**config.mk**
```make
export PLATFORM = asap7
export DESIGN_NAME = operand_transmitter
export DESIGN_NICKNAME = d
export VERILOG_FILES = /design/src/rtl/operand_transmitter_pkg.sv /design/src/rtl/operand_tx_fifo.sv /design/src/rtl/operand_transmitter.sv
export SDC_FILE = /design/constraint.sdc
export NUM_CORES = 1
export LEC_CHECK = 0
export ABC_AREA = 1
export BUFFER_PORTS_ARGS = -buffer_cell BUFx2_ASAP7_75t_R
export CELL_PAD_IN_SITES_DETAIL_PLACEMENT = 1
export CELL_PAD_IN_SITES_GLOBAL_PLACEMENT = 2
export CORE_ASPECT_RATIO = 0.6
export CORE_UTILIZATION = 43
export CORNER = BC
export CTS_CLUSTER_DIAMETER = 5
export DETAILED_ROUTE_END_ITERATION = 7
export GPL_ROUTABILITY_DRIVEN = 1
export PLACE_DENSITY = 0.88
export REMOVE_ABC_BUFFERS = 1
export SLEW_MARGIN = 20
export SYNTH_ARGS = -nofsm -noshare
export SYNTH_HDL_FRONTEND = slang
export SYNTH_SLANG_ARGS = --single-unit
```
**constraint.sdc**
```tcl
# times in ps, capacitances in fF
create_clock -name clk -period 435 [get_ports clk]
set_input_delay 21.75 -clock clk [delete_from_list [all_inputs] [get_ports clk]]
set_output_delay 21.75 -clock clk [all_outputs]
set_load 1 [all_outputs]
```
**src/rtl/operand_transmitter_pkg.sv**
```systemverilog
// Shared types for the operand transmitter: operand/instruction types, target
// descriptor, queue entry, FSM state encoding and the reserved-slot constant.
package operand_transmitter_pkg;

  typedef logic [31:0] operand_t;
  typedef logic [7:0]  instr_num_t;

  localparam logic [1:0] SLOT_RESERVED = 2'd3;

  typedef struct packed {
    logic       valid;
    instr_num_t instr;
    logic [1:0] slot;
  } tx_target_t;

  typedef struct packed {
    operand_t             value;
    tx_target_t [1:0]     targets;
  } tx_entry_t;

  typedef enum logic [1:0] {
    IDLE = 2'd0,
    SEND = 2'd1,
    GAP  = 2'd2
  } tx_state_e;

  function automatic logic sendable(input tx_target_t t);
    return t.valid && (t.slot != SLOT_RESERVED);
  endfunction

endpackage

```
**src/rtl/operand_tx_fifo.sv**
```systemverilog
// Synchronous result queue with wrap-around pointers carrying an extra bit to
// tell full from empty; also exposes the entry behind the head for look-ahead.
module operand_tx_fifo
  import operand_transmitter_pkg::*;
#(
  parameter int DEPTH = 4
) (
  input  logic      clk,
  input  logic      rst,
  input  logic      flush,
  input  logic      push,
  input  tx_entry_t push_data,
  input  logic      pop,
  output tx_entry_t head,
  output tx_entry_t head_next,
  output logic      has_next,
  output logic      full,
  output logic      empty
);

  localparam int AW = $clog2(DEPTH);
  localparam int PW = AW + 1;

  tx_entry_t       mem_q [DEPTH];
  logic [PW-1:0]   wr_q, wr_d, rd_q, rd_d, count;
  logic [AW-1:0]   rd_addr_next;
  logic            do_push, do_pop;

  always_comb begin
    count        = wr_q - rd_q;
    empty        = (count == '0);
    full         = (count == PW'(DEPTH));
    has_next     = (count > PW'(1));
    do_push      = push && !full && !flush;
    do_pop       = pop && !empty && !flush;
    wr_d         = do_push ? wr_q + PW'(1) : wr_q;
    rd_d         = do_pop ? rd_q + PW'(1) : rd_q;
    if (flush) begin
      wr_d = '0;
      rd_d = '0;
    end
    rd_addr_next = rd_q[AW-1:0] + AW'(1);
    head         = mem_q[rd_q[AW-1:0]];
    head_next    = mem_q[rd_addr_next];
  end

  always_ff @(posedge clk) begin
    if (rst) begin
      wr_q <= '0;
      rd_q <= '0;
    end else begin
      wr_q <= wr_d;
      rd_q <= rd_d;
    end
  end

  always_ff @(posedge clk) begin
    if (do_push && !rst) mem_q[wr_q[AW-1:0]] <= push_data;
  end

endmodule

```
**src/rtl/operand_transmitter.sv**
```systemverilog
// Queues ALU results and delivers each sendable target to the network with a
// req/ack handshake. Define OPERAND_TX_TIMEOUT_EN to abandon unacked sends.
module operand_transmitter
  import operand_transmitter_pkg::*;
#(
  parameter int DEPTH          = 4,
  parameter int TIMEOUT_CYCLES = 16
) (
  input  logic             clk,
  input  logic             rst,
  input  logic             result_valid,
  output logic             result_ready,
  input  operand_t         result_value,
  input  tx_target_t [1:0] result_targets,
  input  logic             flush,
  output logic             req_out,
  output operand_t         operand_out,
  output instr_num_t       dest_instr_out,
  output logic [1:0]       dest_slot_out,
  input  logic             ack_in,
  output logic             busy,
  output logic             timeout_err,
  output tx_state_e        state_dbg
);

  if (DEPTH < 2 || (DEPTH & (DEPTH - 1)) != 0) begin : g_bad_depth
    $error("operand_transmitter: DEPTH must be a power of 2 and at least 2");
  end
  if (TIMEOUT_CYCLES < 1) begin : g_bad_timeout
    $error("operand_transmitter: TIMEOUT_CYCLES must be at least 1");
  end

  // Handshake: a transfer completes on the first clock edge that samples
  // ack_in=1 while req_out=1; the output fields stay frozen until then.
  tx_state_e  state_q, state_d;
  logic       idx_q, idx_d;
  logic       req_q, req_d;
  operand_t   operand_q, operand_d;
  instr_num_t dest_instr_q, dest_instr_d;
  logic [1:0] dest_slot_q, dest_slot_d;

  tx_entry_t  head, head_next, push_data, launch_entry;
  logic       has_next, full, empty, push, pop;
  logic       launch, launch_idx, send_done;

`ifdef OPERAND_TX_TIMEOUT_EN
  localparam int TMO_W = $clog2(TIMEOUT_CYCLES + 1);
  logic [TMO_W-1:0] tmo_cnt_q, tmo_cnt_d;
  logic             tmo_err_q, tmo_err_d;
`endif

  assign result_ready = !full;
  assign push         = result_valid && !full && !flush;
  assign push_data    = '{value: result_value, targets: result_targets};

  operand_tx_fifo #(.DEPTH(DEPTH)) u_fifo (
    .clk       (clk),
    .rst       (rst),
    .flush     (flush),
    .push      (push),
    .push_data (push_data),
    .pop       (pop),
    .head      (head),
    .head_next (head_next),
    .has_next  (has_next),
    .full      (full),
    .empty     (empty)
  );

  always_comb begin
    state_d      = state_q;
    idx_d        = idx_q;
    req_d        = req_q;
    operand_d    = operand_q;
    dest_instr_d = dest_instr_q;
    dest_slot_d  = dest_slot_q;
    pop          = 1'b0;
    launch       = 1'b0;
    launch_idx   = 1'b0;
    launch_entry = head;
    send_done    = ack_in;
`ifdef OPERAND_TX_TIMEOUT_EN
    tmo_cnt_d    = tmo_cnt_q;
    tmo_err_d    = 1'b0;
`endif
    case (state_q)
      IDLE: begin
        if (!empty) begin
          if (sendable(head.targets[0]) || sendable(head.targets[1])) begin
            launch     = 1'b1;
            launch_idx = !sendable(head.targets[0]);
          end else begin
            pop = 1'b1;
          end
        end
      end
      SEND: begin
`ifdef OPERAND_TX_TIMEOUT_EN
        tmo_cnt_d = tmo_cnt_q + TMO_W'(1);
        if (!ack_in && tmo_cnt_q == TMO_W'(TIMEOUT_CYCLES - 1)) begin
          tmo_err_d = 1'b1;
          send_done = 1'b1;
        end
`endif
        if (send_done) begin
          state_d = GAP;
          req_d   = 1'b0;
        end
      end
      GAP: begin
        if (!idx_q && sendable(head.targets[1])) begin
          launch     = 1'b1;
          launch_idx = 1'b1;
        end else begin
          // Retire the head and look straight through to the following entry.
          pop = 1'b1;
          if (has_next && (sendable(head_next.targets[0]) || sendable(head_next.targets[1]))) begin
            launch       = 1'b1;
            launch_entry = head_next;
            launch_idx   = !sendable(head_next.targets[0]);
          end else begin
            state_d = IDLE;
          end
        end
      end
      default: state_d = IDLE;
    endcase

    if (launch) begin
      state_d      = SEND;
      idx_d        = launch_idx;
      req_d        = 1'b1;
      operand_d    = launch_entry.value;
      dest_instr_d = launch_entry.targets[launch_idx].instr;
      dest_slot_d  = launch_entry.targets[launch_idx].slot;
`ifdef OPERAND_TX_TIMEOUT_EN
      tmo_cnt_d    = '0;
`endif
    end

    if (flush) begin
      state_d = IDLE;
      idx_d   = 1'b0;
      req_d   = 1'b0;
      pop     = 1'b0;
`ifdef OPERAND_TX_TIMEOUT_EN
      tmo_cnt_d = '0;
      tmo_err_d = 1'b0;
`endif
    end
  end

  always_ff @(posedge clk) begin
    if (rst) begin
      state_q      <= IDLE;
      idx_q        <= 1'b0;
      req_q        <= 1'b0;
      operand_q    <= '0;
      dest_instr_q <= '0;
      dest_slot_q  <= '0;
`ifdef OPERAND_TX_TIMEOUT_EN
      tmo_cnt_q    <= '0;
      tmo_err_q    <= 1'b0;
`endif
    end else begin
      state_q      <= state_d;
      idx_q        <= idx_d;
      req_q        <= req_d;
      operand_q    <= operand_d;
      dest_instr_q <= dest_instr_d;
      dest_slot_q  <= dest_slot_d;
`ifdef OPERAND_TX_TIMEOUT_EN
      tmo_cnt_q    <= tmo_cnt_d;
      tmo_err_q    <= tmo_err_d;
`endif
    end
  end

  assign req_out        = req_q;
  assign operand_out    = operand_q;
  assign dest_instr_out = dest_instr_q;
  assign dest_slot_out  = dest_slot_q;
  assign busy           = !empty || (state_q != IDLE);
  assign state_dbg      = state_q;
`ifdef OPERAND_TX_TIMEOUT_EN
  assign timeout_err    = tmo_err_q;
`else
  assign timeout_err    = 1'b0;
`endif

endmodule

```
=== Yosys cells after proc, flatten, opt, wreduce, memory -nomap -nowiden ===
Memories as Yosys holds them, arrays and structs flattened. A register that Yosys moved wholly into a read port is not among the register bits.
Index checks and enable logic that the tools add are counted.

* Memories kept: 1
* Register bits after elaboration: 52
* Memory bits (writable): 216
* Word-level logic and storage cells: 96

* $lt $le $gt $ge: 2
* Reductions and logical operators: 33
* Eq/ne operators: 14
* $add $sub $neg: 4
* Multiplexer cells: 32
* Bitwise logic cells: 1

{| class="wikitable"
|+ Memories
! name !! words !! width !! rd ports !! clocked after memory_dff !! wr ports !! line !! text
|-
| u_fifo.mem_q || 4 || 54 || 2 || 1 || 1 || operand_tx_fifo.sv:24 || <nowiki>tx_entry_t mem_q [DEPTH];</nowiki>
|}

{| class="wikitable"
|+ Operator list
! operator !! count
|-
| $mux 54 || 3
|-
| $mux 10 || 2
|-
| $mux 1 || 18
|-
| $ne 2x2->1 const B || 8
|-
| $logic_and 1x1->1 || 13
|-
| $mux 2 || 5
|-
| $ne 3x3->1 const B || 3
|-
| $reduce_and 4->1 || 2
|-
| $logic_not 1->1 || 7
|-
| $add 3x1->3 const B || 2
|-
| $pmux 1 s2 || 3
|-
| $pmux 2 s3 || 1
|-
| $reduce_bool 2->1 || 3
|-
| $eq 3x3->1 const B || 1
|-
| $gt 3x1->1 const B || 1
|-
| $logic_not 3->1 || 1
|-
| $logic_or 1x1->1 || 3
|-
| $reduce_or 3->1 || 1
|-
| $sub 3x3->3 || 1
|-
| $add 2x1->2 const B || 1
|-
| $eq 2x1->1 const B || 1
|-
| $eq 2x2->1 const B || 1
|-
| $logic_not 2->1 || 1
|-
| $lt 1x2->1 const B || 1
|-
| other kinds (3) || 3
|}

=== Longest topological paths before layout ===
Gate-level depths: netlist of run 1.

* Depth in word-level cells: 11
* Depth in mapped cells: 16
* Mapped depth without buffers: 13

=== By module ===
A second synthesis of run 1 with hierarchy kept.

* Cell total of the unflattened synthesis: 2251
* Area, all modules: 270.342 um2

{| class="wikitable"
|+ By module, submodules not included
! module !! seq. area each (um2) !! area an instance (um2) !! cells each !! times used
|-
| operand_tx_fifo || 65.318 || 223.628 || 1854 || 1
|-
| operand_transmitter || 13.414 || 46.714 || 397 || 1
|}

=== Least setup slack after synthesis of run 1 ===
No wires, ideal clock.

* Path kind: register to register
* Start: register u_fifo.wr_q[1]
* End: memory u_fifo.mem_q[0][0] (netlist name)
* Buffers on the path: 2
* Cell stages (with the launch flop): 13
* Data required time: 420.0 ps
* Setup slack: 133.9 ps
* Period minus slack after synthesis: 301.1 ps
* Data arrival time: 286.0 ps
* Cells stage by stage: DFFHQNx1 > INVx1 > FAx1 > XOR2x2 > XOR2x2 > NAND2x2 > NAND2x1 > NOR2x1 > AND3x2 > NAND2x2 > BUFx3 > BUFx3 > OA21x2

* Word-level cells in the longest chain between the ends: 10

{| class="wikitable"
|+ Ends and longest elaborated chain
! element !! line !! text
|-
| from (decl) || operand_tx_fifo.sv:25 || <nowiki>logic [PW-1:0] wr_q, wr_d, rd_q, rd_d, count;</nowiki>
|-
| from (signal assigned) || operand_tx_fifo.sv:52 || <nowiki>wr_q <= wr_d;</nowiki>
|-
| $sub 3x3->3 * || operand_tx_fifo.sv:30 || <nowiki>count = wr_q - rd_q;</nowiki>
|-
| $eq 3x3->1 * || operand_tx_fifo.sv:32 || <nowiki>full = (count == PW'(DEPTH));</nowiki>
|-
| $logic_not 1->1 * || -- ||
|-
| named net result_ready || operand_transmitter.sv:12 || <nowiki>output logic result_ready,</nowiki>
|-
| $logic_and 1x1->1 (2 in a row) || operand_transmitter.sv:53 || <nowiki>assign push = result_valid && !full && !flush;</nowiki>
|-
| $logic_and 1x1->1 * (2 in a row) || operand_tx_fifo.sv:34 || <nowiki>do_push = push && !full && !flush;</nowiki>
|-
| $logic_and 1x1->1 * || operand_tx_fifo.sv:58 || <nowiki>if (do_push && !rst) mem_q[wr_q[AW-1:0]] <= push_data;</nowiki>
|-
| $mux 1 * || operand_tx_fifo.sv:58 ||
|-
| $mux 1 (implied by the code) * || operand_tx_fifo.sv:58 ||
|-
| to (decl) || operand_tx_fifo.sv:24 ||
|}

Mark *: on every way through the listed nets, which the timed path passes. The rest lies on a longest branch.

=== Final worst setup path of run 1 ===
* Start: register u_fifo.wr_q[1]
* End: memory u_fifo.mem_q[0][20] (netlist name)

* Word-level cells in the longest chain between the ends: 10

{| class="wikitable"
|+ Ends and longest elaborated chain
! element !! line
|-
| $sub 3x3->3 || operand_tx_fifo.sv:30
|-
| $eq 3x3->1 || operand_tx_fifo.sv:32
|-
| $logic_not 1->1 || operand_tx_fifo.sv:34, operand_transmitter.sv:53
|-
| $logic_and 1x1->1 (2 in a row) || operand_transmitter.sv:53
|-
| $logic_and 1x1->1 (2 in a row) || operand_tx_fifo.sv:34
|-
| $logic_and 1x1->1 || operand_tx_fifo.sv:58
|-
| $mux 1 || operand_tx_fifo.sv:58
|-
| $mux 1 (implied by the code) || operand_tx_fifo.sv:58
|}

Several ways; a longest one is shown, not always the timed one.

==> flow_summary.json, run 1 <==
{
  "clockBufferDepth": 3,
  "yosysMostFrequentCell": "INVx1",
  "die_h_um": 19.8,
  "finalSetupViolCount": 0,
  "start_util_pct": 43.7,
  "synthSimpleGateAreaFrac_pct": 23.9,
  "syn_area_per_cell_um2": 0.116,
  "ys_top_cells_by_count": "277 x INVx1, 275 x NOR2x1, 274 x AO21x1, 270 x DFFHQNx1, 251 x NAND2x1",
  "power.density_mw_per_mm2": 11900,
  "synth_cells": 1957,
  "first_pass_iters": 6,
  "crit_path_top_delay_cell": "DFFHQNx1",
  "globalRouteOverflowTotal": 0,
  "via_per_inst": 7.37,
  "drtAntennaViolNets": 0,
  "crit_required_ps": 491,
  "arrival_ps": 423,
  "cts_setup_buffers": 0,
  "final_util_pct": 50.1,
  "drtIter0Drc": 316,
  "drcViolationCount": 0,
  "die_x_um": 31.7,
  "ys.warnings.count": 1,
  "portBuffers": 105,
  "dieArea_um2": 627,
  "drive_gt1_share_pct": 25.9,
  "start_kind": "flop",
  "rsz0062_at_grt": "no",
  "end_kind": "flop",
  "async_reset_ff_share_pct": 0,
  "synth.distinct_cells": 34,
  "dp_slack_ps": 71.3,
  "nets": 2224,
  "worst_slack_ps": 67.8,
  "grt_pass1_wl_um": 8790,
  "synth_area_leaders": "DFFHQNx1 35%, NOR2x1 11%, AO21x1 11%",
  "min_path_type": "primary input to flop",
  "grt_usage_pct": 11.0,
  "num_rows": 65,
  "synthAdderAreaFrac_pct": 0.0899,
  "syn2layout_area_growth_pct": 14.5,
  "cts_tree": "built",
  "p_leak_nw": 170,
  "fin_area_um2": 260,
  "synthFlopType": "DFFHQNx1",
  "finalHoldViolCount": 0,
  "hold_slack_ps": 2.48,
  "synth_largest_area_cell": "DFFHQNx1",
  "gp_congestion": 0.563,
  "ys_seq_elements": 270,
  "clk_pin_slew_worst_paths_ps": 11,
  "synth_top_cell_area_share_pct": 34.7,
  "dp_hpwl_um": 3560,
  "wirelength_um": 5720,
  "coreArea_um2": 519,
  "max_slew_margin_pct": 24.7,
  "fin_crit_sh_pct": 84.4,
  "synth_comb_area_leader": "compound AO/OA/AOI/OAI gates",
  "cts_resized": 0,
  "syn_area_um2": 227,
  "synth-xor-area-share_pct": 0.565,
  "htreeDepth": 2,
  "report.final.slew_viol_count": 0,
  "numCtsBuffers": 35,
  "grt_pass1_vias": 16600,
  "avgRoutedWirePerCell_um": 2.43,
  "dpl_cell_area_um2": 233,
  "grt_max_degree": 88,
  "pin_count": 107,
  "num_vias": 17300,
  "status": "finished, final reports clean",
  "ir_drop_mv": 4.36,
  "synth-compound-area-share_pct": 30.4,
  "fillers": 3653,
  "ys_seq_area_share_pct": 34.7,
  "holdBufCountCts": 168,
  "r2r_slack_ps": 68,
  "maxCapViolCount": 0,
  "max_stage_delay_ps": 47,
  "fin_crit_ps": 367,
  "critPathKind": "flop to flop",
  "cts_sinks": 270,
  "cts_root_buffer": "BUFx8",
  "antenna_cells": 0,
  "insertion_delay_ps": 68,
  "crit_path_max_fanout": 28,
  "worst_slew_pin_slew_ps": 241,
  "finalPower_mw": 3.10,
  "fin_skew_ps": 6.38,
  "crit_chain": "INVx1 > FAx1 > XOR2x2 > XOR2x2 > NAND2x2 > NAND2x1 > NOR2x1 > AND3x2 > NAND2x2 > BUFx6f > NAND2x1 > OA21x2 > BUFx2",
  "max_freq_mhz": 2720
}
path summary, 6_finish.rpt:
kind,from,end,cells past startpoint
worst max-delay path,u_fifo.wr_q[1],u_fifo.mem_q[0][20],13
worst min-delay path,result_targets[5],u_fifo.mem_q[2][5],5
worst max register to register,u_fifo.wr_q[1],u_fifo.mem_q[0][20],13
worst min register to register,dest_instr_out[3],dest_instr_out[3],3
cell families after synthesis:
kind of cell | count (synthesis)
buffers and inverters | 420
adder cells (fa/ha/maj) | 1
AO/OA/AOI/OAI | 655
other | 1
flip-flops | 270
AND/OR/NAND/NOR | 602
XOR/XNOR | 8
cell type report:
type,count,area [um2],area share [%]
clock buffers,45,13.2,5.09
clock inverters,18,1.95,0.751
inverters,281,12.4,4.78
multi-input cells,1266,125,48.0
flip-flops and latches,270,78.8,30.3
well taps,163,4.75,1.83
tie cells,1,0.0437,0.0168
repair buffers,309,24.0,9.22
registers in the layout, indices dropped and copies added, names as in the netlist, named ones only:
signal and cells:
req_out 1, dest_slot_out 2, idx_q 1, u_fifo.wr_q 3, u_fifo.mem_q 216, u_fifo.rd_q 3
dest_instr_out 8, operand_out 32, state_dbg 2
through the flow:
step | setup TNS (ps) | instances
2_1_floorplan | -77105 | 1818
3_3_place_gp | 0 | 2121
3_5_place_dp | 0 | 2121
4_1_cts | 0 | 2352
5_1_grt | 0 | 2353
6_report | 0 | 2353
placed cells by master (no fill, tap or decap), types with 4 or more instances in the layout:
master    count
INVx5         6
OAI22x1       5
AO32x1       28
AOI22x1      14
AND2x2       35
BUFx3        19
NAND2x1     250
BUFx16f      32
NOR2x1      275
OA21x2      100
NOR3x1        4
INVx3         8
OAI21x1      93
AND3x1       14
BUFx8         5
AOI221x1     11
INVx6         5
BUFx6f       16
DFFHQNx1    267
NAND3x1      12
BUFx2       275
XOR2x2        6
INVx1       275
OA211x2      32
AO21x1      274
NAND2x2       6
AO22x1       36
AOI21x1      61
metal layers:
layer	global-route usage, %	up-vias	routed length (um)
M1	-	6743	-
M2	27.6	9688	2440
M3	21.9	777	2660
M4	2.21	126	506
M5	1.39	0	116
M6	0	0	0
M7	0	-	0
power breakdown:
| group | internal (mW) | switching, mW | leakage, nW |
|---|---|---|---|
| combinational | 0.302 | 0.278 | 113 |
| sequential | 1.08 | 0.0653 | 42.9 |
| clock | 0.884 | 0.495 | 14.6 |
worst max-delay path, delay by kind of cell (launching register included):
family                   cells  cell delay, ps
adder cells (fa/ha/maj)      1              28
AND/OR/NAND/NOR              6             113
buffers and inverters        3              77
flip-flops                   1              47
XOR/XNOR                     2              55
AO/OA/AOI/OAI                1              17
Note: power is estimated with default switching activity, not from simulation.
==> run 2, diff against run 1 <==
--- a/config.mk
+++ b/config.mk
@@ -10,12 +10,12 @@
 export CELL_PAD_IN_SITES_DETAIL_PLACEMENT = 1
 export CELL_PAD_IN_SITES_GLOBAL_PLACEMENT = 2
 export CORE_ASPECT_RATIO = 0.6
-export CORE_UTILIZATION = 43
+export CORE_UTILIZATION = 40
 export CORNER = BC
 export CTS_CLUSTER_DIAMETER = 5
 export DETAILED_ROUTE_END_ITERATION = 7
 export GPL_ROUTABILITY_DRIVEN = 1
-export PLACE_DENSITY = 0.88
+export PLACE_DENSITY = 0.83
 export REMOVE_ABC_BUFFERS = 1
 export SLEW_MARGIN = 20
 export SYNTH_ARGS = -nofsm -noshare
==> constraint.sdc (replaced) <==
# times in ps, capacitances in fF
create_clock -name clk -period 343 [get_ports clk]
set_input_delay 17.15 -clock clk [delete_from_list [all_inputs] [get_ports clk]]
set_output_delay 17.15 -clock clk [all_outputs]
set_load 1 [all_outputs]
==> flow_summary.json, run 2 (synthesis gave the netlist of run 1 again) <==
{
  "crit_path_max_fanout": 36,
  "rr_startpoint": "u_fifo.rd_q[0]",
  "fin_area_um2": 265,
  "worst_slew_pin_slew_ps": 156,
  "p_int_mw": 2.83,
  "die_h_um": 20.5,
  "nets": 2292,
  "crit_required_ps": 396,
  "pin_count": 107,
  "multiInputGateArea_um2": 125,
  "power.density_mw_per_mm2": 14600,
  "gp_congestion": 0.565,
  "switchingPower_mw": 1.04,
  "largest_register_ffs": 216,
  "clk_pin_slew_worst_paths_ps": 9,
  "dieArea_um2": 670,
  "end_kind": "flop",
  "syn2layout_area_growth_pct": 16.9,
  "drcViolationCount": 0,
  "dp_hpwl_um": 3850,
  "final_common_cell": "BUFx2",
  "seq_power_share_pct": 37.4,
  "start_kind": "flop",
  "numCtsBuffers": 34,
  "status": "finished, final reports clean",
  "rsz0062_at_grt": "no",
  "min_path_type": "primary input to flop",
  "first_pass_iters": 4,
  "cts_resized": 0,
  "placedCellCount": 2157,
  "dpl_cell_area_um2": 236,
  "hold_slack_ps": 3.79,
  "cp_top_family": "buffers and inverters",
  "fillers": 3863,
  "final_cell_mix": "312 x BUFx2, 275 x INVx1, 275 x NOR2x1",
  "die_x_um": 32.8,
  "clockBufferDepth": 3,
  "drtAntennaViolNets": 0,
  "critPathKind": "flop to flop",
  "antenna_cells": 0,
  "fin_crit_ps": 328,
  "p_clk_share_pct": 43.2,
  "report.final.slew_viol_count": 0,
  "final_cells": 2428,
  "grt_usage_pct": 10.6,
  "fin_crit_sh_pct": 95.6,
  "grt_pass1_wl_um": 8980,
  "cp-startpoint": "u_fifo.rd_q[0]",
  "final_util_pct": 47.1,
  "cts_root_buffer": "BUFx8",
  "max_slew_margin_pct": 51.4,
  "crit_chain": "INVx3 > BUFx3 > BUFx3 > NAND3x1 > NAND2x1 > NOR2x1 > OAI21x1 > AOI21x1 > NOR2x1 > NAND2x2 > BUFx6f > AND2x2 > AOI21x1",
  "cts_sinks": 270,
  "finalSetupViolCount": 0,
  "arrival_ps": 381,
  "avgRoutedWirePerCell_um": 2.43,
  "max_stage_delay_ps": 48,
  "crit_path_top_delay_cell": "BUFx3",
  "sw_frac_of_total_pct": 26.9,
  "portBuffers": 105,
  "finalHoldViolCount": 0,
  "globalRouteOverflowTotal": 0,
  "coreArea_um2": 564,
  "start_util_pct": 40.2,
  "finalPower_mw": 3.88,
  "seq_area_um2": 78.8,
  "via_per_inst": 7.31,
  "insertion_delay_ps": 67,
  "num_vias": 17800,
  "htreeDepth": 2,
  "num_rows": 68,
  "worstHoldStart": "result_targets[12]",
  "drtIter0Drc": 198,
  "wirelength_um": 5890,
  "p_comb_share_pct": 19.4,
  "r2r_slack_ps": 15,
  "max_freq_mhz": 3050,
  "cts_tree": "built",
  "ir_drop_mv": 4.78,
  "grt_pass1_vias": 16900,
  "fin_skew_ps": 6.53,
  "grt_max_degree": 69,
  "maxCapViolCount": 0,
  "p_leak_nw": 176,
  "cp.buffers_inverters": 4,
  "drive_gt1_share_pct": 28.1
}
==> run 2: cell count changes in the layout (fill, tap and decap cells not counted), moves of 3 or more <==
cell,previous run,this run
BUFx2,275,312
BUFx12,2,5
INVx6,5,2
INVx5,6,3
BUFx6f,16,23
BUFx4f,2,6
BUFx3,19,45
==> run 2: what timing repair did <==
item,4_1_cts,5_1_grt
setup buffers,0,5
setup endpoints to repair,0,6
hold buffers,205,0
endpoints found under the hold margin,236,0
==> run 2: final timing paths <==
| kind | to | depth (start not counted) |
|---|---|---|
| min reg2reg | operand_out[9] | 3 |
| max | operand_out[20] | 13 |
| max reg2reg | operand_out[20] | 13 |
| min | u_fifo.mem_q[0][12] | 5 |
==> run 2: through the flow <==
stage | setup TNS [ps] | setup slack (ps)
after global placement | 0 | 18.9
final | 0 | 15.2
after floorplan | -102120 | -535
after CTS | 0 | 10.2
after global routing | 0 | 3.48
after detailed placement | 0 | 18.0
==> run 2: final cells by class <==
class,count,share of cell area [%]
Clock buffer,49,4.88
Clock inverter,12,0.555
Inverter,281,4.69
Multi-Input combinational cell,1266,47.0
Sequential cell,270,29.7
Tap cell,171,1.88
Tie cell,1,0.0165
Timing Repair Buffer,378,11.3
==> run 2: routing by layer <==
metal	wire, um	up-vias	share of wire (%)	track usage (%)
M7	0	-	0	0
M6	0	0	0	0
M5	127	0	2.2	1.48
M4	476	146	8.1	2.19
M3	2740	793	47	21.3
M2	2540	9939	43	26.1
M1	-	6878	-	-
==> run 2: power groups by stage <==
| stage | registers (mW) | logic [mW] | clock network [mW] |
|---|---|---|---|
| after global placement | 1.48 | 0.662 | 0 |
| after floorplan | 1.47 | 0.576 | 0 |
| final | 1.45 | 0.752 | 1.67 |
| after global routing | 1.45 | 0.787 | 1.73 |
| after CTS | 1.45 | 0.749 | 1.69 |
| after detailed placement | 1.48 | 0.667 | 0 |
==> run 2: worst reg2reg max path: stages, from the launching register on <==
cell and delay (ps):
DFFHQNx2 46, INVx3 11, BUFx3 26, BUFx3 52, NAND3x1 19, NAND2x1 14
NOR2x1 12, OAI21x1 12, AOI21x1 12, NOR2x1 15, NAND2x2 15, BUFx6f 23
AND2x2 50, AOI21x1 8
